--- config.mk ---
export PLATFORM = ihp-sg13g2
export DESIGN_NAME = id_ex_skid_stage
export DESIGN_NICKNAME = d
export VERILOG_FILES = /design/src/rtl/id_ex_pkg.sv /design/src/rtl/id_ex_skid_stage_pipe_entry_reg.sv /design/src/rtl/id_ex_skid_stage.sv
export SDC_FILE = /design/constraint.sdc
export NUM_CORES = 1
export LEC_CHECK = 0
export ABC_AREA = 1
export ABC_CLOCK_PERIOD_IN_PS = 1980
export CAP_MARGIN = 25
export CELL_PAD_IN_SITES_DETAIL_PLACEMENT = 1
export CELL_PAD_IN_SITES_GLOBAL_PLACEMENT = 1
export CORE_ASPECT_RATIO = 1.75
export CORE_MARGIN = 22
export CORE_UTILIZATION = 36
export CTS_CLUSTER_DIAMETER = 80
export DETAILED_ROUTE_END_ITERATION = 12
export DONT_BUFFER_PORTS = 1
export PLACE_DENSITY = 0.65
export SYNTH_ARGS = -nofsm -noshare
export SYNTH_HDL_FRONTEND = slang
export SYNTH_HIERARCHICAL = 1
export SYNTH_SLANG_ARGS = --single-unit
--- constraint.sdc ---
create_clock -name clk -period 1.98 [get_ports clk]
set_clock_uncertainty 0.1 [all_clocks]
set_input_delay 0.396 -clock clk [delete_from_list [all_inputs] [get_ports clk]]
set_output_delay 0.396 -clock clk [all_outputs]
set_load 0.05 [all_outputs]
--- src/rtl/id_ex_pkg.sv ---
// Shared widths, payload sizing and stage-state encoding for the ID->EX skid stage.
package id_ex_pkg;

   localparam int DEF_DATA_W  = 64;
   localparam int DEF_RADDR_W = 4;
   localparam int DEF_CNT_W   = 16;

   // Payload layout, MSB first: {wreg_en, wmem_en, r0data, r1data, wreg}
   function automatic int pay_w(input int data_w, input int raddr_w);
      return 2 + 2 * data_w + raddr_w;
   endfunction

   localparam int PAY_W = pay_w(DEF_DATA_W, DEF_RADDR_W);

   typedef enum logic [1:0] {
      ST_EMPTY = 2'd0,
      ST_ONE   = 2'd1,
      ST_FULL  = 2'd2
   } stage_state_e;

   // The skid entry is only ever valid while main is valid, so skid alone implies FULL.
   function automatic stage_state_e state_of(input logic main_vld, input logic skid_vld);
      if (skid_vld) begin
         return ST_FULL;
      end else if (main_vld) begin
         return ST_ONE;
      end
      return ST_EMPTY;
   endfunction

endpackage

--- src/rtl/id_ex_skid_stage_pipe_entry_reg.sv ---
// One pipeline entry: payload register plus valid bit; clear beats load and leaves the payload intact.
module pipe_entry_reg #(
   parameter int W = id_ex_pkg::PAY_W
) (
   input  logic         clk,
   input  logic         rst_n,
   input  logic         load_i,
   input  logic         clr_i,
   input  logic [W-1:0] d_i,
   output logic         vld_o,
   output logic [W-1:0] q_o
);

   logic         vld_q, vld_d;
   logic [W-1:0] pay_q, pay_d;

   always_comb begin
      vld_d = vld_q;
      pay_d = pay_q;
      if (clr_i) begin
         vld_d = 1'b0;
      end else if (load_i) begin
         vld_d = 1'b1;
         pay_d = d_i;
      end
   end

   always_ff @(posedge clk or negedge rst_n) begin
      if (!rst_n) begin
         vld_q <= 1'b0;
         pay_q <= '0;
      end else begin
         vld_q <= vld_d;
         pay_q <= pay_d;
      end
   end

   assign vld_o = vld_q;
   assign q_o   = pay_q;

endmodule

--- src/rtl/id_ex_skid_stage.sv ---
// ID->EX pipeline register with valid/ready handshake, two-entry skid buffer,
// synchronous flush, bubble-masked write enables, hazard query and stall counter.
module id_ex_skid_stage
   import id_ex_pkg::*;
#(
   parameter int DATA_W  = DEF_DATA_W,
   parameter int RADDR_W = DEF_RADDR_W,
   parameter int CNT_W   = DEF_CNT_W
) (
   input  logic               clk,
   input  logic               rst_n,
   input  logic               flush,
   input  logic               in_valid,
   output logic               in_ready,
   input  logic               in_wreg_en,
   input  logic               in_wmem_en,
   input  logic [DATA_W-1:0]  in_r0data,
   input  logic [DATA_W-1:0]  in_r1data,
   input  logic [RADDR_W-1:0] in_wreg,
   output logic               out_valid,
   input  logic               out_ready,
   output logic               out_wreg_en,
   output logic               out_wmem_en,
   output logic [DATA_W-1:0]  out_r0data,
   output logic [DATA_W-1:0]  out_r1data,
   output logic [RADDR_W-1:0] out_wreg,
   input  logic [RADDR_W-1:0] q_raddr0,
   input  logic [RADDR_W-1:0] q_raddr1,
   output logic               hazard,
   output logic [CNT_W-1:0]   stall_cnt
);

   localparam int P_W = pay_w(DATA_W, RADDR_W);
   localparam logic [CNT_W-1:0] CNT_ONE = {{(CNT_W - 1){1'b0}}, 1'b1};

   logic [P_W-1:0] in_pay, main_pay, skid_pay, main_d;
   logic           main_vld, skid_vld;
   logic           main_load, main_clr, skid_load, skid_clr;
   logic           accept, drain;
   stage_state_e   state;
   logic           main_wreg_en;
   logic [CNT_W-1:0] stall_cnt_q, stall_cnt_d;

   function automatic logic entry_hit(input logic vld, input logic wen,
                                      input logic [RADDR_W-1:0] wreg,
                                      input logic [RADDR_W-1:0] a0,
                                      input logic [RADDR_W-1:0] a1);
      return vld & wen & ((wreg == a0) | (wreg == a1));
   endfunction

   assign in_pay = {in_wreg_en, in_wmem_en, in_r0data, in_r1data, in_wreg};
   assign state  = state_of(main_vld, skid_vld);

   assign in_ready  = !skid_vld;
   assign out_valid = main_vld;
   assign accept    = in_valid & in_ready;
   assign drain     = out_valid & out_ready;

   // Flush wins over everything; a same-cycle drain is still taken by EX, only validity clears.
   always_comb begin
      main_load = 1'b0;
      main_clr  = 1'b0;
      skid_load = 1'b0;
      skid_clr  = 1'b0;
      main_d    = in_pay;
      if (flush) begin
         main_clr = 1'b1;
         skid_clr = 1'b1;
      end else begin
         case (state)
            ST_EMPTY: main_load = accept;
            ST_ONE: begin
               if (accept && drain) begin
                  main_load = 1'b1;
               end else if (accept) begin
                  skid_load = 1'b1;
               end else if (drain) begin
                  main_clr = 1'b1;
               end
            end
            ST_FULL: begin
               if (drain) begin
                  main_load = 1'b1;
                  main_d    = skid_pay;
                  skid_clr  = 1'b1;
               end
            end
            default: ;
         endcase
      end
   end

   pipe_entry_reg #(.W(P_W)) u_main (
      .clk    (clk),
      .rst_n  (rst_n),
      .load_i (main_load),
      .clr_i  (main_clr),
      .d_i    (main_d),
      .vld_o  (main_vld),
      .q_o    (main_pay)
   );

   pipe_entry_reg #(.W(P_W)) u_skid (
      .clk    (clk),
      .rst_n  (rst_n),
      .load_i (skid_load),
      .clr_i  (skid_clr),
      .d_i    (in_pay),
      .vld_o  (skid_vld),
      .q_o    (skid_pay)
   );

   assign {main_wreg_en, out_wmem_en, out_r0data, out_r1data, out_wreg} =
      {main_pay[P_W-1], main_vld & main_pay[P_W-2], main_pay[P_W-3:0]};
   assign out_wreg_en = main_vld & main_wreg_en;

   assign hazard =
      entry_hit(main_vld, main_pay[P_W-1], main_pay[RADDR_W-1:0], q_raddr0, q_raddr1) |
      entry_hit(skid_vld, skid_pay[P_W-1], skid_pay[RADDR_W-1:0], q_raddr0, q_raddr1);

   always_comb begin
      stall_cnt_d = stall_cnt_q;
      if (out_valid && !out_ready && !(&stall_cnt_q)) begin
         stall_cnt_d = stall_cnt_q + CNT_ONE;
      end
   end

   always_ff @(posedge clk or negedge rst_n) begin
      if (!rst_n) begin
         stall_cnt_q <= '0;
      end else begin
         stall_cnt_q <= stall_cnt_d;
      end
   end

   assign stall_cnt = stall_cnt_q;

endmodule

==> results of run 1 <==
-- per-layer routing --
layer,vias up,GRT usage,wire length [um]
Metal5,-,0,0
Metal4,0,0,434
Metal3,80,0.135,28600
Metal2,4955,0.197,31400
Metal1,5398,-,-
-- power breakdown --
part           internal, mW  switching (mW)
registers              9.50            1.53
logic                 0.541           0.716
clock network          3.68            1.80
-- worst max path at each step --
stage                             start              to  slack [ns]  depth (start not counted)
after floorplan            stall_cnt[0]    stall_cnt[4]        0.05                         12
after global placement        out_ready  u_skid/q_o[81]        0.25                          8
after detailed placement      out_ready  u_skid/q_o[32]        0.17                         10
after CTS                 u_main/q_o[3]          hazard        0.17                          4
after global routing       stall_cnt[0]    stall_cnt[1]       0.009                         11
final                      stall_cnt[1]    stall_cnt[0]        0.16                         11
-- worst max-delay path, stage by stage, from the launching register on --
cell and delay, ns:
dfrbpq_1 0.18, nand2_2 0.09, nor3_2 0.10, nand4_1 0.19, nor3_2 0.13, nand3_1 0.13, nor3_2 0.16, nand3_1 0.15
buf_1 0.17, buf_1 0.16, nand3_1 0.07, nand2_1 0.07
-- registers in the layout, indices dropped and copies added, names as in the netlist --
register,count
u_main/q_o,134
u_main/vld_o,1
u_skid/vld_o,1
u_skid/q_o,134
stall_cnt,16
-- cell usage in the layout (no fill, tap or decap) --
cell type and count:
nand2_1 535, nand3_1 287, dfrbpq_1 286, buf_1 173, mux2_1 134, buf_16 51, nand2_2 44, xnor2_1 20
buf_2 19, inv_1 18, buf_4 14, buf_8 8, o21ai_1 7, nand4_1 6, nor2_1 6, nor2b_1 5
a21oi_1 3, nor3_1 3, nor3_2 3, xor2_1 3, inv_4 3, nand2b_1 1, nor4_1 1
-- area by class of cell --
type | count | area share
flip-flops and latches | 286 | 0.494
inverters | 20 | 0.00422
repair buffers | 215 | 0.0658
clock inverters | 1 | 0.000384
multi-input cells | 1058 | 0.355
clock buffers | 50 | 0.0800
-- through the flow --
stage | setup slack [ns] | instance area (sq um) | cells
6_report | 0.156 | 28300 | 1630
5_1_grt | 0.00920 | 28300 | 1630
4_1_cts | 0.168 | 28300 | 1630
3_5_place_dp | 0.174 | 26100 | 1579
3_3_place_gp | 0.247 | 26100 | 1578
2_1_floorplan | 0.0481 | 25500 | 1472
-- logic make-up after synthesis --
logic type,after synthesis
buffers and inverters,128
XOR/XNOR,23
flip-flops,286
multiplexers,134
AND/OR/NAND/NOR,891
AO/OA/AOI/OAI,10
==> flow_summary.yaml, run 1 <==
critical_path:
  path_max_fanout: 8
  required_ns: 2.02
  start_kind: "register"
  reg2reg_depth: 11
  path_class: "reg2reg"
  r2r_setup_slack_ns: 0.16
  r2r-start: "stall_cnt[1]"
  endpoint_kind: "register"
  r2r-end: "stall_cnt[0]"
  arrival_ns: 1.87
global_routing:
  antenna_found_initial: 0
  track_usage: 0.0814
  grt_pass1_vias: 11200
  grt_pass1_wl_mm: 89.7
  grt_max_degree: 287
  grt_overflow: 0
pwr:
  ir_drop_mv: 9.50
  powerDensity_nw_per_um2: 627
  p_leak_nw: 2690
  power_mw: 17.8
die:
  io-pin-count: 300
  core_sq_um: 70700
  die_y_um: 396
  die_w_um: 245
  tapcell.inserted: 0
  die_area_sq_um: 97300
  initial_core_util: 0.361
  rows: 93
layout:
  multiInputGateArea_sq_um: 10100
  n_antenna_cell: 0
  seqCellArea_sq_um: 14000
  fin_util: 0.401
  syn_to_final_growth_pct: 11.0
  num-fill-cells: 4758
  layout.nets: 1774
  drive_gt1_frac: 0.0871
hold_path:
  whs_path_depth: 2
  hp-start: "in_r0data[31]"
  min_path_type: "in2reg"
  worstHoldEndpoint: "u_skid/q_o[99]"
drt:
  drt_iter0_drc: 423
  viasPerCell: 6.40
  drc: 0
  vias: 10400
  firstDrtPassIters: 4
  wl_per_cell_um: 37.1
  ant_nets: 0
  routed_wl_mm: 60.5
synthesis:
  muxShareOfSynthArea: 0.0952
  seq_area_frac_synth: 0.548
  synth_top_area_frac: 0.548
  synthXorXnorAreaFrac: 0.0131
  syn_area_sq_um: 25500
  yosys-top-cells-area: "dfrbpq_1 (55%), nand2_1 (15%), nand3_1 (10%), mux2_1 (9.5%), nand2_2 (1.9%)"
  synth_common_cells: "nand2_1 (535), nand3_1 (287), dfrbpq_1 (286), mux2_1 (134)"
  yosysTopAreaCell: "dfrbpq_1"
  synthSimpleGateAreaFrac: 0.282
  ys_types: 23
  ys.flop_type: "dfrbpq_1"
  synth_compound_area_frac: 0.00355
  avgSynthCellArea_sq_um: 17.4
  synth_warnings: 5
  syn_nets: 1619
  postSynthCellCount: 1472
  yosysMostFrequentCell: "nand2_1"
  synth-seq-cells: 286
  synth_comb_area_leader: "simple AND/OR/NAND/NOR gates"
run:
  drv_cap: 0
timing:
  period_share: 0.921
  holdWs_ns: 0.135
  period_needed_ns: 1.82
  slew_headroom: 0.802
  tightest_slew_ns: 0.496
  finalHoldViolCount: 0
  setup_tns_ns: 0
  finalSetupViolCount: 0
  fmax_mhz: 548
  rsz0062_at_grt: "false"
  drv_fanout: 0
  slew_viol_final: 0
clock_network:
  cts_buffers: 46
  cts_root_buf: "buf_16"
  path_clk_slew_ns: 0.02
  htree_levels: 3
  cts_resized: 0
  holdBufCountCts: 0
  clk_latency_ns: 0.27
  clock_sink_count: 286
  cts_setup_buffers: 0
  cts_tree: "built"
  clockBufferDepth: 3
placed_design:
  port_buffers: 0
  dp_hpwl_mm: 46.9
  gp_congestion: 0.575
run_status:
  status: "finished, final reports clean"
Power figures use the tool's default switching activity.
==> inputs of run 2 (changes only) <==
ABC_AREA = not set   (was 1)
PLACE_DENSITY = 0.62   (was 0.65)
==> run 2 against run 1 <==
Fmax up 10%; total power down 0.25%; global-route usage down 1.5 points; sequential share of layout area up 4.9 points; via count down 36%; largest power group unchanged; worst setup slack better by 0.17 ns; highest routed layer unchanged; final cell count down 42%; clock power up 4.2%; final area down 9.0%; critical path depth down 6; die area down 6.5%; synthesized area down 7.6%.
==> flow_summary.yaml, run 2 <==
run_status:
  status: "finished, final reports clean"
layout:
  final_area_sq_um: 25800
  syn_to_final_growth_pct: 9.29
  final_cell_mix: "mux2_1 (397), dfrbpq_1 (286), buf_16 (53), buf_1 (44), buf_2 (31)"
  fin_util: 0.396
  drive_gt1_frac: 0.124
  n_antenna_cell: 0
  layout.nets: 1081
  num-fill-cells: 3928
  final_common_cell: "mux2_1"
die:
  core_sq_um: 65100
  io-pin-count: 300
  die_y_um: 383
  die_w_um: 238
  rows: 89
  initial_core_util: 0.363
  die_area_sq_um: 90900
  tapcell.inserted: 0
critical_path:
  start_kind: "register"
  arrival_ns: 1.16
  path_class: "reg2out"
  r2r_setup_slack_ns: 0.37
  path_max_fanout: 6
  required_ns: 1.48
  endpoint_kind: "primary output"
placed_design:
  place_area_sq_um: 23400
  gp_congestion: 0.567
  dp_hpwl_mm: 34.4
  port_buffers: 0
synthesis:
  yosysMostFrequentCell: "mux2_1"
  synth_common_cells: "mux2_1 (397), dfrbpq_1 (286), buf_8 (18), xor2_1 (18), nor2_1 (17)"
  synth_top_area_frac: 0.594
  ys.flop_type: "dfrbpq_1"
  seq_area_frac_synth: 0.594
  yosys-top-cells-area: "dfrbpq_1 (59%), mux2_1 (31%), buf_16 (2.7%), buf_8 (1.8%), xor2_1 (1.1%)"
  avgSynthCellArea_sq_um: 28.2
  yosysTopAreaCell: "dfrbpq_1"
  postSynthCellCount: 838
  syn_area_sq_um: 23600
  synth_warnings: 5
  syn_nets: 985
  ys_types: 27
  synth-seq-cells: 286
timing:
  rsz0062_at_grt: "false"
  setup_tns_ns: 0
  fmax_mhz: 603
  period_needed_ns: 1.66
  finalSetupViolCount: 0
  drv_fanout: 0
  slew_viol_final: 0
  holdWs_ns: 0.153
  period_share: 0.837
  slew_headroom: 0.842
  tightest_slew_ns: 0.395
  finalHoldViolCount: 0
clock_network:
  holdBufCountCts: 0
  clock_sink_count: 286
  cts_resized: 0
  cts_buffers: 48
  htree_levels: 3
  cts_root_buf: "buf_16"
  clockBufferDepth: 3
  clk_latency_ns: 0.27
  cts_tree: "built"
  cts_setup_buffers: 0
  path_clk_slew_ns: 0.03
global_routing:
  grt_max_degree: 287
  antenna_found_initial: 0
  grt_overflow: 0
  track_usage: 0.0667
  grt_pass1_vias: 7680
  grt_pass1_wl_mm: 66.3
drt:
  viasPerCell: 7.09
  drc: 0
  wl_per_cell_um: 48.9
  vias: 6654
  firstDrtPassIters: 4
  drt_iter0_drc: 173
  routed_wl_mm: 45.8
  ant_nets: 0
pwr:
  ir_drop_mv: 8.73
  p_leak_nw: 2610
  power_mw: 17.7
  powerDensity_nw_per_um2: 687
hold_path:
  min_path_type: "in2async"
run:
  drv_cap: 0
run 2: changes by cell type after synthesis, sizes merged, moves of 11 or more:
| cell | change |
|---|---|
| buf | -60 |
| nand3 | -279 |
| nand2 | -573 |
| mux2 | +271 |
| nor2 | +11 |
| xor2 | +15 |
| inv | -15 |
| xnor2 | -18 |
run 2: kinds of logic after synthesis:
| group | after synthesis | synth area share |
|---|---|---|
| flip-flops | 286 | 0.594 |
| AND/OR/NAND/NOR | 63 | 0.0254 |
| AO/OA/AOI/OAI | 11 | 0.00438 |
| multiplexers | 405 | 0.312 |
| buffers and inverters | 53 | 0.0522 |
| XOR/XNOR | 20 | 0.0123 |
run 2: where the power goes:
group	internal (mW)	total, mW	switching (mW)
Clock	3.89	5.70	1.81
Sequential	9.37	10.9	1.53
Combinational	0.711	1.12	0.406
Total	14.0	17.7	3.74
run 2: cell type report:
cell class / count / area (sq um) / area share
Sequential cell: 286 / 14000 / 0.543
Timing Repair Buffer: 94 / 985 / 0.0382
Clock inverter: 1 / 7.26 / 0.000281
Inverter: 5 / 27.2 / 0.00106
Clock buffer: 53 / 2400 / 0.0932
Multi-Input combinational cell: 499 / 8360 / 0.324
run 2: path summary, 6_finish.rpt:
| check | start | endpoint | depth (start not counted) |
|---|---|---|---|
| hold reg to reg | u_skid/q_o[129] | u_skid/q_o[129] | 1 |
| min in group clk | in_r1data[33] | u_skid/q_o[37] | 1 |
| setup reg to reg | u_main/vld_o | stall_cnt[14] | 5 |
| hold / removal | rst_n | u_skid/q_o[98] | 0 |
| max in group asynchronous | rst_n | u_main/q_o[129] | 0 |
| setup / recovery | u_main/vld_o | hazard | 5 |
run 2: critical path: stages (launching register included):
cell      delay [ns]
dfrbpq_1        0.23
buf_2           0.22
and2_1          0.14
o21ai_1         0.06
o21ai_1         0.05
buf_2           0.18
run 2: stage by stage:
stage | setup WS [ns] | std cells
after floorplan | 0.382 | 838
after global placement | 0.281 | 884
after detailed placement | 0.257 | 884
after CTS | 0.254 | 938
after global routing | 0.191 | 938
final | 0.323 | 938
run 2: per-layer routing:
layer	vias up	track usage	wire, um
Metal1	3444	-	-
Metal2	3196	0.141	20700
Metal3	14	0.127	25100
Metal4	0	0	103
Metal5	-	0	0
==> inputs of run 3 (changes only) <==
ABC_CLOCK_PERIOD_IN_PS = 1650   (was 1980)
clock period = 1.65 ns   (was 1.98 ns; I/O delays follow)
==> run 3 against run 2 <==
Core utilization is 0.42 points higher; register-to-register slack worse by 0.24 ns; critical path depth is 2 higher; non-clock buffer count is 15 higher; worst setup slack worse by 0.19 ns; final cell count is 1.3% higher; first-iteration DRC count is 5.8% lower; via count is 1.4% higher; clock power is 17% higher; combinational power is 21% higher; sequential share of layout area is 0.56 points lower; flip-flop and latch count stayed put; critical endpoint is now u_skid/q_o[33]; highest routed layer unchanged.
==> flow_summary.yaml, run 3 (synthesis results as in run 2) <==
run_status:
  status: "finished, final reports clean"
critical_path:
  start_kind: "register"
  path_max_fanout: 8
  path_class: "reg2reg"
  r2r-end: "u_skid/q_o[33]"
  required_ns: 1.70
  r2r-start: "u_main/vld_o"
  r2r_setup_slack_ns: 0.13
  arrival_ns: 1.57
  reg2reg_depth: 7
  endpoint_kind: "register"
layout:
  num-fill-cells: 3918
  final_common_cell: "mux2_1"
  drive_gt1_frac: 0.133
  layout.nets: 1094
  syn_to_final_growth_pct: 10.4
  fin_cells: 950
  n_antenna_cell: 0
  final_cell_mix: "mux2_1 (397), dfrbpq_1 (285), buf_16 (51), buf_1 (51), buf_8 (25)"
  final_area_sq_um: 26100
timing:
  fmax_mhz: 658
  drv_fanout: 0
  holdWs_ns: 0.0871
  period_share: 0.921
  period_needed_ns: 1.52
  finalHoldViolCount: 0
  setup_tns_ns: 0
  slew_viol_final: 0
  finalSetupViolCount: 0
  tightest_slew_ns: 0.357
  slew_headroom: 0.858
die:
  tapcell.inserted: 0
  core_sq_um: 65100
  io-pin-count: 300
  die_w_um: 238
  rows: 89
  die_area_sq_um: 90900
  die_y_um: 383
  initial_core_util: 0.363
global_routing:
  antenna_found_initial: 0
  grt_overflow: 0
  grt_max_degree: 287
  grt_pass1_wl_mm: 65.6
  grt_pass1_vias: 7646
  track_usage: 0.0657
hold_path:
  min_path_type: "in2async"
clock_network:
  cts_buffers: 46
  cts_tree: "built"
  clock_sink_count: 286
  path_clk_slew_ns: 0.02
  clk_latency_ns: 0.27
  holdBufCountCts: 0
  clockBufferDepth: 3
  htree_levels: 3
  cts_root_buf: "buf_16"
drt:
  wl_per_cell_um: 48.0
  drt_iter0_drc: 163
  ant_nets: 0
  viasPerCell: 7.10
  vias: 6744
  drc: 0
  routed_wl_mm: 45.6
  firstDrtPassIters: 4
pwr:
  powerDensity_nw_per_um2: 809
  ir_drop_mv: 21.0
  p_leak_nw: 2590
placed_design:
  gp_congestion: 0.562
  placed_cells: 899
  place_area_sq_um: 23700
  dp_hpwl_mm: 34.3
  port_buffers: 0
run:
  drv_cap: 0
-- run 3: cell types whose count changed in the layout (fill, tap and decap cells not counted), sizes merged --
cell	before	now
buf	147	160
inv	6	5
-- run 3: power by group --
group	internal, mW	switching, mW
registers	11.2	1.84
clock network	4.49	2.17
logic	0.860	0.488
total	16.6	4.49
-- run 3: worst max-delay path: stages (launching register included) --
cell and delay [ns]:
dfrbpq_1 0.25, nor2b_1 0.20, and3_1 0.17, nor2b_2 0.12
buf_8 0.11, buf_8 0.09, buf_2 0.16, mux2_1 0.19
-- run 3: how the worst max path moves through the flow --
| stage | start | endpoint | slack [ns] |
|---|---|---|---|
| global route | u_main/vld_o | u_skid/q_o[26] | -0.0006 |
| floorplan | u_main/vld_o | u_skid/q_o[100] | 0.09 |
| detailed placement | in_valid | u_main/q_o[44] | 0.06 |
| global placement | in_valid | u_main/q_o[44] | 0.07 |
| finish | u_main/vld_o | u_skid/q_o[33] | 0.13 |
| CTS | u_skid/q_o[0] | hazard | 0.04 |
-- run 3: cell type report --
type,instances,area (sq um),share of cell area
clock buffers,51,2310,0.0888
repair buffers,109,1310,0.0502
multi-input cells,499,8400,0.322
inverters,5,27.2,0.00104
flip-flops and latches,286,14000,0.538
-- run 3: repair_timing --
action                                  in CTS  in global routing
endpoints found under the setup margin       0                  2
gates resized for setup                      0                  5
setup buffers                                0                  0
-- run 3: metal layers --
layer | up-vias | track usage | wire length, um
Metal1 | 3473 | - | -
Metal2 | 3263 | 0.134 | 20300
Metal3 | 8 | 0.129 | 25300
Metal4 | 0 | 0 | 39
Metal5 | - | 0 | 0
-- run 3: stage by stage --
step	total power [mW]	setup WS, ns	utilization
final	21.1	0.130	0.400
after global routing	21.8	-0.000622	0.400
after CTS	21.2	0.0433	0.400
after detailed placement	14.5	0.0591	0.364
after global placement	14.5	0.0749	0.364
after floorplan	14.0	0.0926	-
